## config.mk

```make
export PLATFORM = ihp-sg13g2
export DESIGN_NAME = clk_div_monitor_flat
export DESIGN_NICKNAME = d
export VERILOG_FILES = /design/src/rtl/clk_div_monitor_if.sv /design/src/rtl/clk_div_monitor.sv /design/src/flat_wrapper.sv
export SDC_FILE = /design/constraint.sdc
export NUM_CORES = 1
export LEC_CHECK = 0
export ABC_AREA = 1
export BUFFER_PORTS_ARGS = -buffer_cell sg13g2_buf_2
export CORE_ASPECT_RATIO = 0.9
export CORE_MARGIN = 24
export CORE_UTILIZATION = 57
export CTS_BUF_LIST = sg13g2_buf_4
export DETAILED_ROUTE_END_ITERATION = 10
export PLACE_DENSITY = 0.8
export SLEW_MARGIN = 20
export SYNTH_ARGS = -nofsm -noshare
export SYNTH_HDL_FRONTEND = slang
export SYNTH_SLANG_ARGS = --single-unit
```

## constraint.sdc

```tcl
create_clock -name reference_clk -period 3.6 [get_ports reference_clk]
set_input_delay 0.18 -clock reference_clk [delete_from_list [all_inputs] [get_ports reference_clk]]
set_output_delay 0.18 -clock reference_clk [all_outputs]
set_load 0.01 [all_outputs]
```

## src/rtl/clk_div_monitor_if.sv

```systemverilog
// Interface for the clock-divider monitor.
// Carries the monitored clock in and every measurement/status output back out.
interface clk_div_monitor_if #(
  parameter int CNT_W = 32
);
  logic             clk_in;
  logic             rise_pulse;
  logic             fall_pulse;
  logic [CNT_W-1:0] half_period;
  logic             meas_valid;
  logic [CNT_W-1:0] n_est;
  logic             locked;
  logic             timeout_pulse;

  // Source side: drives the slow clock and observes the results.
  modport master (
    output clk_in,
    input  rise_pulse, fall_pulse, half_period, meas_valid,
    input  n_est, locked, timeout_pulse
  );

  // Monitor side: samples the slow clock and produces the results.
  modport slave (
    input  clk_in,
    output rise_pulse, fall_pulse, half_period, meas_valid,
    output n_est, locked, timeout_pulse
  );
endinterface

```

## src/rtl/clk_div_monitor.sv

```systemverilog
// Receive-side monitor for a divide-by-N clock.
// Synchronizes clk_in, detects its edges, measures the half-period in
// reference_clk cycles, locks once several measurements agree and flags a
// lost clock when no edge arrives for TIMEOUT cycles.
module clk_div_monitor #(
  parameter int SYNC_STAGES = 2,
  parameter int CNT_W       = 32,
  parameter int TOL         = 1,
  parameter int LOCK_COUNT  = 4,
  parameter int TIMEOUT     = 100000
) (
  input logic               reference_clk,
  input logic               reset,
  clk_div_monitor_if.slave  bus
);

  typedef enum logic [1:0] {IDLE, ACQ, LOCKED} state_t;

  // One spare bit so the match counter can never wrap, even for LOCK_COUNT=1.
  localparam int MW = $clog2(LOCK_COUNT + 2);
  localparam logic [CNT_W-1:0] CNT_MAX = CNT_W'(TIMEOUT - 1);
  localparam logic [MW-1:0]    LOCK_N  = MW'(LOCK_COUNT);
  localparam logic [CNT_W:0]   TOL_W   = (CNT_W + 1)'(TOL);

  logic [SYNC_STAGES-1:0] sync_q, sync_d;
  logic                   prev_q, prev_d;
  logic [CNT_W-1:0]       cnt_q, cnt_d;
  logic [MW-1:0]          match_cnt_q, match_cnt_d;
  state_t                 state_q, state_d;
  logic                   rise_pulse_q, rise_pulse_d;
  logic                   fall_pulse_q, fall_pulse_d;
  logic [CNT_W-1:0]       half_period_q, half_period_d;
  logic                   meas_valid_q, meas_valid_d;
  logic [CNT_W-1:0]       n_est_q, n_est_d;
  logic                   locked_q, locked_d;
  logic                   timeout_pulse_q, timeout_pulse_d;

  logic                   sync_s;
  logic                   edge_det;
  logic [CNT_W:0]         meas;
  logic [CNT_W:0]         n_ext;
  logic [CNT_W:0]         diff;
  logic                   is_match;
  logic [MW-1:0]          mc_next;

  // Next-state logic: synchronizer, edge detect, counter and lock FSM.
  always_comb begin
    sync_d   = {sync_q[SYNC_STAGES-2:0], bus.clk_in};
    sync_s   = sync_q[SYNC_STAGES-1];
    edge_det = sync_s ^ prev_q;
    prev_d   = sync_s;

    meas     = {1'b0, cnt_q} + (CNT_W + 1)'(1);
    n_ext    = {1'b0, n_est_q};
    diff     = (meas >= n_ext) ? (meas - n_ext) : (n_ext - meas);
    is_match = (diff <= TOL_W);

    cnt_d           = edge_det ? '0 : ((cnt_q == CNT_MAX) ? cnt_q : cnt_q + CNT_W'(1));
    state_d         = state_q;
    match_cnt_d     = match_cnt_q;
    mc_next         = match_cnt_q;
    n_est_d         = n_est_q;
    locked_d        = locked_q;
    half_period_d   = half_period_q;
    meas_valid_d    = 1'b0;
    timeout_pulse_d = 1'b0;
    rise_pulse_d    = edge_det & sync_s;
    fall_pulse_d    = edge_det & ~sync_s;

    case (state_q)
      IDLE: begin
        if (edge_det) state_d = ACQ;
      end
      ACQ: begin
        if (edge_det) begin
          half_period_d = meas[CNT_W-1:0];
          meas_valid_d  = 1'b1;
          if (match_cnt_q == '0 || !is_match) begin
            n_est_d = meas[CNT_W-1:0];
            mc_next = MW'(1);
          end else if (match_cnt_q < LOCK_N) begin
            mc_next = match_cnt_q + MW'(1);
          end
          match_cnt_d = mc_next;
          if (mc_next >= LOCK_N) begin
            state_d  = LOCKED;
            locked_d = 1'b1;
          end
        end else if (cnt_q == CNT_MAX) begin
          state_d         = IDLE;
          timeout_pulse_d = 1'b1;
          locked_d        = 1'b0;
          match_cnt_d     = '0;
          n_est_d         = '0;
        end
      end
      LOCKED: begin
        if (edge_det) begin
          half_period_d = meas[CNT_W-1:0];
          meas_valid_d  = 1'b1;
          if (!is_match) begin
            locked_d    = 1'b0;
            n_est_d     = meas[CNT_W-1:0];
            match_cnt_d = MW'(1);
            state_d     = ACQ;
          end
        end else if (cnt_q == CNT_MAX) begin
          state_d         = IDLE;
          timeout_pulse_d = 1'b1;
          locked_d        = 1'b0;
          match_cnt_d     = '0;
          n_est_d         = '0;
        end
      end
      default: begin
        state_d = IDLE;
      end
    endcase
  end

  // State and output registers with asynchronous clear.
  always_ff @(posedge reference_clk or posedge reset) begin
    if (reset) begin
      sync_q          <= '0;
      prev_q          <= 1'b0;
      cnt_q           <= '0;
      match_cnt_q     <= '0;
      state_q         <= IDLE;
      rise_pulse_q    <= 1'b0;
      fall_pulse_q    <= 1'b0;
      half_period_q   <= '0;
      meas_valid_q    <= 1'b0;
      n_est_q         <= '0;
      locked_q        <= 1'b0;
      timeout_pulse_q <= 1'b0;
    end else begin
      sync_q          <= sync_d;
      prev_q          <= prev_d;
      cnt_q           <= cnt_d;
      match_cnt_q     <= match_cnt_d;
      state_q         <= state_d;
      rise_pulse_q    <= rise_pulse_d;
      fall_pulse_q    <= fall_pulse_d;
      half_period_q   <= half_period_d;
      meas_valid_q    <= meas_valid_d;
      n_est_q         <= n_est_d;
      locked_q        <= locked_d;
      timeout_pulse_q <= timeout_pulse_d;
    end
  end

  assign bus.rise_pulse    = rise_pulse_q;
  assign bus.fall_pulse    = fall_pulse_q;
  assign bus.half_period   = half_period_q;
  assign bus.meas_valid    = meas_valid_q;
  assign bus.n_est         = n_est_q;
  assign bus.locked        = locked_q;
  assign bus.timeout_pulse = timeout_pulse_q;

endmodule

```

## src/flat_wrapper.sv

```systemverilog
// flat-port wrapper written by rule: the top's interface ports become plain ports
module clk_div_monitor_flat 
#(
  parameter int SYNC_STAGES = 2,
  parameter int CNT_W       = 32,
  parameter int TOL         = 1,
  parameter int LOCK_COUNT  = 4,
  parameter int TIMEOUT     = 100000
)
  (reference_clk, reset, bus_clk_in, bus_rise_pulse, bus_fall_pulse, bus_half_period, bus_meas_valid, bus_n_est, bus_locked, bus_timeout_pulse);
  clk_div_monitor_if #(.CNT_W(CNT_W)) bus_i ();
  input logic reference_clk;
  input logic reset;
  input wire logic [$bits(bus_i.clk_in)-1:0] bus_clk_in;
  output wire logic [$bits(bus_i.rise_pulse)-1:0] bus_rise_pulse;
  output wire logic [$bits(bus_i.fall_pulse)-1:0] bus_fall_pulse;
  output wire logic [$bits(bus_i.half_period)-1:0] bus_half_period;
  output wire logic [$bits(bus_i.meas_valid)-1:0] bus_meas_valid;
  output wire logic [$bits(bus_i.n_est)-1:0] bus_n_est;
  output wire logic [$bits(bus_i.locked)-1:0] bus_locked;
  output wire logic [$bits(bus_i.timeout_pulse)-1:0] bus_timeout_pulse;
  assign bus_i.clk_in = bus_clk_in;
  assign bus_rise_pulse = bus_i.rise_pulse;
  assign bus_fall_pulse = bus_i.fall_pulse;
  assign bus_half_period = bus_i.half_period;
  assign bus_meas_valid = bus_i.meas_valid;
  assign bus_n_est = bus_i.n_est;
  assign bus_locked = bus_i.locked;
  assign bus_timeout_pulse = bus_i.timeout_pulse;
  clk_div_monitor #(.SYNC_STAGES(SYNC_STAGES), .CNT_W(CNT_W), .TOL(TOL), .LOCK_COUNT(LOCK_COUNT), .TIMEOUT(TIMEOUT)) u_core (.reference_clk(reference_clk), .reset(reset), .bus(bus_i));
endmodule
```

==> reports/metrics.cfg, run 1 <==
[run_status]
status=complete, but fails checks
violations=fanout limit, setup timing

[synth]
synth_top_cell_by_area=dfrbpq_1
ys.flop_type=dfrbpq_1
yosys-top-cells-count=332 x nand2_1, 198 x inv_1, 174 x nor2_1
syn_inst=1316
synth_most_common_cell=nand2_1
ys_top_cells_by_area=dfrbpq_1 35%, nand2_1 16%, nor2_1 8.3%
yosys_warnings=1
synth_top_area_share_pct=35.2
ys_seq_area_share_pct=35.2
synth_nets=1319
synth_area_sq_um=15200
avgSynthCellArea_sq_um=11.5
ys_ff_latch=109
synth_cell_types=30

[pwr]
p_int_mw=2.63
pwr_density_cell_nw_per_um2=207
sw_frac_of_total_pct=33.7
seq_power_share_pct=43.8
p_clk_share_pct=10.9
power_mw=3.97
power_leakage_nw=532
peakVddDrop_uv=7390
p_switching_mw=1.34
combPwrFrac_pct=45.3

[grt]
grt_max_degree=17
grt_pass1_wl_um=61300
antenna_found_initial=0
track_usage_pct=11.6
grt_pass1_vias=9796
overflow=0

[worst_hold_path]
hold_path_class=reg -> reg
holdPathStages=0
min_to=u_core.sync_q[1]$_DFF_PP0_
min-delay-start=u_core.sync_q[0]$_DFF_PP0_

[die]
n_tap_cell=0
ios=72
die_w_um=220
fp.coreArea_sq_um=26000
dieArea_sq_um=44600
start_util_pct=58.3
die_height_um=203
std_cell_rows=40

[cells_and_area]
antenna_cells=0
areaGrowthSynthToFinish_pct=26.7
final_cells=1783
final_layout_size_suffix_gt1_share_pct=14.1
fin_nets=1785
fillCellCount=1284
design_area_sq_um=19200

[route]
post_drt_wl_per_cell_um=21.8
route.metal3.wl_um=16900
routedLengthmetal2_um=18800
wl_metal4_um=3240
drt_pass1_iterations=5
drtAntennaViolNets=0
finalWirelength_um=38900
drc=0
via_per_inst=5.75
vias=10200
drt_iter0_markers=665

[cts]
clk_path_buf_depth=2
cts_buffers=17
cts-root-buf=buf_4
clk_pin_slew_worst_paths_ns=0.05
clk_latency_ns=0.30
clock_sink_count=109
tritoncts=built
htreeDepth=4

[place]
placed_area_sq_um=18200
routabilityCongestion=0.527
port_buffers=71
place_ws_ns=-0.445
dp_hpwl_um=31700
placed_cells=1710

[timing]
relSlewSlack_pct=89.4
fin_crit_ns=4.09
rsz0062_at_grt=yes
hold_viol=0
tightest_slew_ns=0.267
finClkSkew_ns=0.00790
drv_fanout=1
slew_violations=0
timing.final.crit_share_pct=114
fmax_ghz=0.244
timing.hold.ws_ns=0.197
finalSetupViolations=38
worst_slack_ns=-0.494

[setup_path]
rr_endpoint=u_core.bus.n_est[1]$_DFFE_PP0P_
cp.required_ns=3.78
cpMaxStageDelayCell=nand4_1
critical_path_arrival_ns=4.28
crit_path_max_fanout=8
startpoint_type=flop
r2r_slack_ns=-0.49
cpPeakStageDelay_ns=0.23
crit_type=reg -> reg
reg2reg_from=u_core.cnt_q[1]$_DFFE_PP0P_
r2r_cells=41
end_kind=flop
crit_top_cell=nand2_2

[flow_run]
max_cap_violations=0

-- how the worst max path moves through the flow --
stage	startpoint	end	slack, ns	cells past startpoint
global placement	u_core.cnt_q[0]$_DFFE_PP0P_	u_core.bus.n_est[13]$_DFFE_PP0P_	-0.28	31
detailed placement	u_core.cnt_q[1]$_DFFE_PP0P_	u_core.bus.n_est[13]$_DFFE_PP0P_	-0.44	42
finish	u_core.cnt_q[1]$_DFFE_PP0P_	u_core.bus.n_est[1]$_DFFE_PP0P_	-0.49	41
global route	u_core.cnt_q[1]$_DFFE_PP0P_	u_core.bus.n_est[1]$_DFFE_PP0P_	-0.81	41
floorplan	u_core.cnt_q[0]$_DFFE_PP0P_	u_core.bus.n_est[11]$_DFFE_PP0P_	-0.21	34
CTS	u_core.cnt_q[0]$_DFFE_PP0P_	u_core.bus.n_est[13]$_DFFE_PP0P_	-0.26	39
-- power groups by stage --
| stage | Sequential [mW] | Combinational, mW | Clock (mW) |
|---|---|---|---|
| 4_1_cts | 1.74 | 1.71 | 0.437 |
| 6_report | 1.74 | 1.80 | 0.433 |
| 3_5_place_dp | 1.76 | 1.63 | 0 |
| 2_1_floorplan | 1.77 | 1.16 | 0 |
| 3_3_place_gp | 1.76 | 1.61 | 0 |
| 5_1_grt | 1.74 | 1.97 | 0.480 |
-- cell usage in the layout, fill, tap and decap left out --
cell           Yosys  final
a22oi_1            3      3
inv_2              3      5
buf_1             20    372
xnor2_1           16     16
nor3_2             7     13
buf_2             11     94
dfrbpq_1         109    107
and4_1             1      1
nor2_2             5     18
nor3_1            14      8
nor2b_2            0      1
nand2b_1          17     17
inv_1            198    199
or2_1              3      3
a221oi_1           2      2
a21oi_1           98     93
dlygate4sd3_1      0      1
nor2_1           174    161
buf_4              2     26
o21ai_1           88     88
a21oi_2            0      5
nand2_2           44     75
nand2_1          332    301
nand4_1           17     17
and2_1             3      2
buf_8              6      9
and2_2             0      1
dfrbpq_2           0      2
nor2b_1           12     11
nand3_1          104    104
nor4_1             6      6
nand3b_1           3      3
buf_16             2      3
xor2_1             7      7
a21o_1             9      9
-- registers in the layout, indices dropped and copies added, names as in the netlist --
name	flops
u_core.bus.rise_pulse	1
u_core.match_cnt_q	3
u_core.state_q	2
u_core.prev_q	1
u_core.bus.timeout_pulse	1
u_core.cnt_q	32
u_core.bus.n_est	32
u_core.sync_q	2
u_core.bus.fall_pulse	1
u_core.bus.half_period	32
u_core.bus.meas_valid	1
u_core.bus.locked	1
-- worst max-delay path: cells and delay by family, from the launching register on --
family / cells / cell delay, ns
AND/OR/NAND/NOR: 31 / 2.83
XOR/XNOR: 1 / 0.13
AO/OA/AOI/OAI: 1 / 0.05
buffers and inverters: 8 / 0.73
flip-flops: 1 / 0.20
-- layout make-up --
cell class	instances	area, sq um	share of cell area, %
multi-input cells	965	8440	44.0
flip-flops and latches	109	5340	27.8
repair buffers	488	4050	21.1
inverters	201	1100	5.75
clock buffers	17	247	1.29
clock inverters	3	16.3	0.0850
-- stage by stage --
| stage | utilization, % | TNS, ns |
|---|---|---|
| floorplan | - | -6.53 |
| global route | 73.9 | -29.71 |
| finish | 73.9 | -17.83 |
| CTS | 73.3 | -8.61 |
| global placement | 70.2 | -8.50 |
| detailed placement | 70.2 | -14.22 |
-- per-layer routing --
metal | up-vias | share of wire [%] | track usage (%)
Metal1 | 5177 | - | -
Metal2 | 4561 | 48 | 28.3
Metal3 | 506 | 43 | 18.0
Metal4 | 5 | 8.3 | 1.13
Metal5 | - | 0.036 | 0
-- timing repair --
item / 4_1_cts / 5_1_grt
hold buffers: 1 / 0
gates resized for setup: 47 / 17
setup endpoints to repair: 38 / 38
setup buffers: 40 / 12
pin swaps: 16 / 19
endpoints found under the hold margin: 1 / 0
gates cloned: 0 / 0
-- cell families after synthesis --
| kind of cell | synth area share (%) |
|---|---|
| and+or+nand+nor | 39.7 |
| DFF | 35.2 |
| xor gates and xnor gates | 2.20 |
| AOI/OAI and AO/OA | 12.3 |
| buffers and inverters | 10.6 |
Power figures use the tool's default switching activity.
==> run 2: changes to the inputs <==
- ABC_AREA: 1 -> 0
- BUFFER_PORTS_ARGS: -buffer_cell sg13g2_buf_2 -> -buffer_cell sg13g2_buf_4
- CORE_UTILIZATION: 57 -> 59
- PLACE_DENSITY: 0.8 -> 0.79
==> reports/metrics.cfg, run 2 <==
[pwr]
p_int_mw=2.39  ; -9.1%
power_mw=3.41  ; -14%
p_switching_mw=1.01  ; -24%
seq_power_share_pct=48.9  ; +5.1 points
p_clk_share_pct=14.8  ; +3.9 points
combPwrFrac_pct=36.3  ; -9.0 points
peakVddDrop_uv=2310  ; -69%
sw_frac_of_total_pct=29.8  ; -3.9 points
pwr_density_cell_nw_per_um2=117  ; -43%
power_leakage_nw=893  ; +68%

[cts]
cts_buffers=17  ; unchanged
tritoncts=built
cts-root-buf=buf_4
clock_sink_count=109  ; unchanged
htreeDepth=4  ; unchanged
clk_pin_slew_worst_paths_ns=0.07  ; +0.02 ns
clk_path_buf_depth=2  ; unchanged
clk_latency_ns=0.32  ; +0.02 ns

[synth]
ys_seq_area_share_pct=21.8  ; -13 points
synth_area_sq_um=24500  ; +62%
syn_inst=2018  ; +53%
ys.flop_type=dfrbpq_1
avgSynthCellArea_sq_um=12.1  ; +5.4%
synth_top_cell_by_area=dfrbpq_1
synth_nets=2021  ; +53%
synth_cell_types=37  ; +23%
synth_most_common_cell=o21ai_1
ys_top_cells_by_area=dfrbpq_1 22%, o21ai_1 8.1%, nor2_1 6.0%
ys_ff_latch=109  ; unchanged
synth_top_area_share_pct=21.8  ; -13 points
yosys-top-cells-count=219 x o21ai_1, 204 x nor2_1, 178 x nand2_1
yosys_warnings=1  ; unchanged

[timing]
hold_viol=0  ; unchanged
finClkSkew_ns=0.0254  ; +0.0175 ns
finalSetupViolations=37  ; -2.6%
slew_violations=0  ; unchanged
timing.hold.ws_ns=0.210  ; +0.0126 ns
rsz0062_at_grt=yes
drv_fanout=1  ; unchanged
setup_tns_ns=-8.57  ; +9.26 ns
tightest_slew_ns=0.335  ; +0.0682 ns
relSlewSlack_pct=86.6  ; -2.7 points
timing.final.crit_share_pct=107  ; -6.2 points
worst_slack_ns=-0.269  ; +0.224 ns
fin_crit_ns=3.87  ; -0.224 ns
fmax_ghz=0.258  ; +5.8%

[setup_path]
startpoint_type=flop
cpMaxStageDelayCell=dfrbpq_2
cpPeakStageDelay_ns=0.24  ; about the same
crit_type=reg -> reg
critical_path_arrival_ns=4.06  ; -0.22 ns
cp.required_ns=3.79  ; about the same
crit_path_max_fanout=6  ; -2
end_kind=flop
crit_top_cell=buf_1

[grt]
grt_max_degree=17  ; unchanged
grt_pass1_vias=16100  ; +64%
track_usage_pct=14.6  ; +3.0 points
grt_pass1_wl_um=109000  ; +78%
overflow=0  ; unchanged
antenna_found_initial=0  ; unchanged

[cells_and_area]
layout_commonest_cell=buf_1
fillCellCount=2017  ; +57%
final_cells=2550  ; +43%
antenna_cells=0  ; unchanged
final_core_util_pct=71.9  ; -2.0 points
areaGrowthSynthToFinish_pct=19.1
fin_nets=2552  ; +43%
layout_common_cells=569 x buf_1, 219 x o21ai_1, 200 x nor2_1
final_layout_size_suffix_gt1_share_pct=12.4  ; -1.7 points

[die]
ios=72  ; unchanged
start_util_pct=60.4  ; +2.1 points
fp.coreArea_sq_um=40600  ; +56%
n_tap_cell=0  ; unchanged
die_w_um=263  ; +20%
std_cell_rows=50  ; +25%
dieArea_sq_um=63400  ; +42%
die_height_um=241  ; +19%

[route]
finalWirelength_um=72600  ; +86%
wl_metal4_um=8270  ; +160%
post_drt_wl_per_cell_um=28.5  ; +30%
drtAntennaViolNets=0  ; unchanged
drt_iter0_markers=1870  ; +180%
via_per_inst=6.91  ; +20%
route.metal3.wl_um=32900  ; +95%
drt_pass1_iterations=7  ; +2
top_layer=Metal5
routedLengthmetal2_um=30100  ; +61%
vias=17600  ; +72%
drc=0  ; unchanged

[flow_run]
max_cap_violations=0  ; unchanged

[place]
port_buffers=71  ; unchanged
routabilityCongestion=0.656  ; +24%
dp_hpwl_um=58500  ; +85%
placed_cells=2438  ; +43%

[run_status]
status=complete, but fails checks
violations=fanout limit, setup timing

[worst_hold_path]
hold_path_class=reg -> reg

## run 2: worst paths after layout
path	start	endpoint	slack, ns	cells past startpoint
max	u_core.cnt_q[15]$_DFFE_PP0P_	u_core.bus.n_est[20]$_DFFE_PP0P_	-0.27	30
min	u_core.sync_q[0]$_DFF_PP0_	u_core.sync_q[1]$_DFF_PP0_	0.21	0
max reg2reg	u_core.cnt_q[15]$_DFFE_PP0P_	u_core.bus.n_est[20]$_DFFE_PP0P_	-0.27	30
min reg2reg	u_core.sync_q[0]$_DFF_PP0_	u_core.sync_q[1]$_DFF_PP0_	0.21	0
max in group asynchronous	reset	u_core.bus.n_est[20]$_DFFE_PP0P_	2.58	5
min in group asynchronous	reset	u_core.sync_q[0]$_DFF_PP0_	0.26	2
## run 2: logic make-up after synthesis
group,after synthesis,synth area share [%]
simple gates,908,33.7
flops,109,21.8
mux,52,3.85
buf+inv,346,13.6
compound gates,500,21.0
xor+xnor,103,6.11
## run 2: what timing repair did
item,4_1_cts,5_1_grt
hold buffers,1,0
pin swaps,62,57
endpoints found under the hold margin,1,0
gates resized for setup,63,57
cloned,0,0
setup endpoints to repair,37,38
setup buffers,68,30
## run 2: final cells by class
| cell class | count | area (sq um) | share of cell area, % |
|---|---|---|---|
| inverters | 71 | 386 | 1.32 |
| clock buffers | 17 | 247 | 0.846 |
| clock inverters | 3 | 16.3 | 0.0560 |
| flip-flops and latches | 109 | 5360 | 18.4 |
| repair buffers | 787 | 7140 | 24.5 |
| multi-input cells | 1563 | 16000 | 54.9 |
## run 2: power by group through the flow
stage          registers, mW  logic, mW  clock network, mW
2_1_floorplan           1.70      0.767                  0
3_3_place_gp            1.69       1.07                  0
3_5_place_dp            1.70       1.09                  0
4_1_cts                 1.67       1.15              0.507
5_1_grt                 1.67       1.31              0.552
6_report                1.67       1.24              0.505
## run 2: stage by stage
step           cell area, sq um  setup slack, ns
6_report                  29200           -0.269
2_1_floorplan             24500            0.128
5_1_grt                   29200           -0.483
3_3_place_gp              27600           -0.153
3_5_place_dp              27600           -0.200
4_1_cts                   28700          0.00409
## run 2: worst max-delay path, delay by kind of cell (launching register included)
| kind | cells | cell delay, ns |
|---|---|---|
| xor+xnor | 2 | 0.28 |
| compound gates | 6 | 0.75 |
| flops | 1 | 0.24 |
| buf+inv | 16 | 1.52 |
| mux | 1 | 0.15 |
| simple gates | 5 | 0.77 |
## run 2: layer usage
metal   global-route usage (%)  vias up
Metal4                   0.970       88
Metal2                    33.7     7920
Metal3                    24.3     1476
Metal5                   0.321        -
Metal1                       -     8135
==> run 3: changes to the inputs <==
- CORE_UTILIZATION: 59 -> 60
- PLACE_DENSITY: 0.79 -> 0.77
- SETUP_SLACK_MARGIN: default -> 0.2
- clock period: 3.6 -> 4.9 ns (I/O delays scaled with it)
==> reports/metrics.cfg, run 3 (synthesis results as in run 2) <==
[pwr]
p_clk_share_pct=15.5  ; +0.7 points
power_leakage_nw=1090  ; +22%
pwr_density_cell_nw_per_um2=94.6  ; -19%
peakVddDrop_uv=3900  ; +69%
sw_frac_of_total_pct=29.4  ; -0.37 points
combPwrFrac_pct=31.4  ; -4.9 points
p_switching_mw=0.680  ; -33%
p_int_mw=1.63  ; -32%
seq_power_share_pct=53.1  ; +4.2 points

[timing]
drv_fanout=1  ; unchanged
rsz0062_at_grt=no
hold_viol=0  ; unchanged
relSlewSlack_pct=73.6  ; -13 points
tightest_slew_ns=0.663  ; +0.328 ns
finClkSkew_ns=0.0262  ; +0.000828 ns
timing.final.crit_share_pct=92.2  ; -15 points
finalSetupViolations=0  ; -100%
timing.hold.ws_ns=0.203  ; -0.00652 ns
setup_tns_ns=0  ; +8.57 ns
fmax_ghz=0.221  ; -14%
slew_violations=0  ; unchanged
fin_crit_ns=4.52  ; +0.648 ns
worst_slack_ns=0.382  ; +0.652 ns

[setup_path]
crit_type=reg -> reg
crit_path_max_fanout=8  ; +2
startpoint_type=flop
critical_path_arrival_ns=4.70  ; +0.64 ns
end_kind=flop
cp.required_ns=5.08  ; +1.29 ns

[route]
drc=0  ; unchanged
drtAntennaViolNets=0  ; unchanged
finalWirelength_um=64900  ; -11%
drt_iter0_markers=1491  ; -20%
via_per_inst=7.46  ; +8.0%
vias=15300  ; -13%
drt_pass1_iterations=5  ; -2
post_drt_wl_per_cell_um=31.7  ; +11%

[cts]
htreeDepth=4  ; unchanged
tritoncts=built
clk_pin_slew_worst_paths_ns=0.06  ; about the same
clk_path_buf_depth=2  ; unchanged
clk_latency_ns=0.32  ; about the same
cts_buffers=17  ; unchanged
clock_sink_count=109  ; unchanged
cts-root-buf=buf_4

[run_status]
violations=fanout limit
status=complete, but fails checks

[cells_and_area]
multi_input_area_sq_um=15800  ; -1.1%
final_layout_size_suffix_gt1_share_pct=6.74  ; -5.6 points
antenna_cells=0  ; unchanged
layout_common_cells=219 x o21ai_1, 204 x nor2_1, 196 x buf_1
fillCellCount=2267  ; +12%
final_core_util_pct=60.9  ; -11 points
fin_nets=2048  ; -20%
areaGrowthSynthToFinish_pct=-0.0815
final_cells=2046  ; -20%
layout_commonest_cell=o21ai_1
final-seq-area_sq_um=5340  ; -0.30%

[die]
std_cell_rows=50  ; unchanged
n_tap_cell=0  ; unchanged
fp.coreArea_sq_um=40200  ; -0.89%
ios=72  ; unchanged
dieArea_sq_um=62500  ; -1.3%
die_height_um=240  ; -0.67%
die_w_um=261  ; -0.68%
start_util_pct=60.9  ; +0.55 points

[place]
routabilityCongestion=0.661  ; +0.72%
port_buffers=71  ; unchanged
dp_hpwl_um=53300  ; -9.0%
placed_cells=1999  ; -18%
place_ws_ns=0.0798  ; +0.280 ns

[grt]
track_usage_pct=13.2  ; -1.3 points
overflow=0  ; unchanged
grt_max_degree=17  ; unchanged
grt_pass1_wl_um=97800  ; -10%
grt_pass1_vias=14100  ; -12%
antenna_found_initial=0  ; unchanged

[flow_run]
max_cap_violations=0  ; unchanged

[worst_hold_path]
hold_path_class=reg -> reg

[run 3: routing by layer]
layer / up-vias / GRT usage [%] / routed length (um)
Metal2: 7003 / 29.3 / 26500
Metal5: - / 0.608 / 1370
Metal4: 96 / 0.772 / 6070
Metal3: 1056 / 22.9 / 31000
Metal1: 7111 / - / -
[run 3: metrics by stage]
step / area [sq um] / power (mW)
6_report: 24500 / 2.31
5_1_grt: 24500 / 2.39
4_1_cts: 24200 / 2.29
3_5_place_dp: 23900 / 1.94
3_3_place_gp: 23900 / 1.93
2_1_floorplan: 24500 / 1.81
[run 3: area by class of cell]
class	instances	area share [%]
Inverter	71	1.58
Multi-Input combinational cell	1563	64.7
Clock buffer	17	1.01
Clock inverter	3	0.0667
Timing Repair Buffer	283	10.8
Sequential cell	109	21.8
[run 3: timing repair]
action	4_1_cts	5_1_grt
setup buffers	3	23
endpoints found under the setup margin	28	32
resized for setup	0	4
endpoints found under the hold margin	1	0
hold buffers	1	0
pin swaps	3	11
[run 3: worst max-delay path: stages, from the launching register on]
cell	delay (ns)
dfrbpq_1	0.28
nand4_1	0.15
buf_2	0.16
buf_1	0.18
nor4_2	0.24
nand4_1	0.39
a221oi_1	0.30
a21o_1	0.16
o21ai_1	0.10
a21oi_1	0.33
nand2_2	0.20
buf_1	0.18
and3_1	0.11
a22oi_1	0.11
xor2_1	0.14
nand4_1	0.19
nor4_2	0.19
buf_2	0.17
a21oi_1	0.09
o21ai_1	0.12
buf_4	0.16
buf_1	0.22
mux2_1	0.21
[run 3: path summary, 6_finish.rpt]
check,start,end,slack (ns),cells after the start
worst max-delay path,u_core.cnt_q[1]$_DFFE_PP0P_,u_core.bus.n_est[19]$_DFFE_PP0P_,0.38,22
max in group asynchronous,reset,u_core.cnt_q[9]$_DFFE_PP0P_,3.59,6
worst max register to register,u_core.cnt_q[1]$_DFFE_PP0P_,u_core.bus.n_est[19]$_DFFE_PP0P_,0.38,22
worst min register to register,u_core.sync_q[0]$_DFF_PP0_,u_core.sync_q[1]$_DFF_PP0_,0.20,0
min in group asynchronous,reset,u_core.prev_q$_DFF_PP0_,0.25,2
worst min-delay path,u_core.sync_q[0]$_DFF_PP0_,u_core.sync_q[1]$_DFF_PP0_,0.20,0
[run 3: power by group through the flow]
| stage | registers [mW] | logic (mW) | clock network [mW] |
|---|---|---|---|
| floorplan | 1.25 | 0.563 | 0 |
| global placement | 1.25 | 0.684 | 0 |
| detailed placement | 1.25 | 0.691 | 0 |
| CTS | 1.23 | 0.694 | 0.369 |
| global route | 1.23 | 0.770 | 0.394 |
| finish | 1.23 | 0.727 | 0.359 |
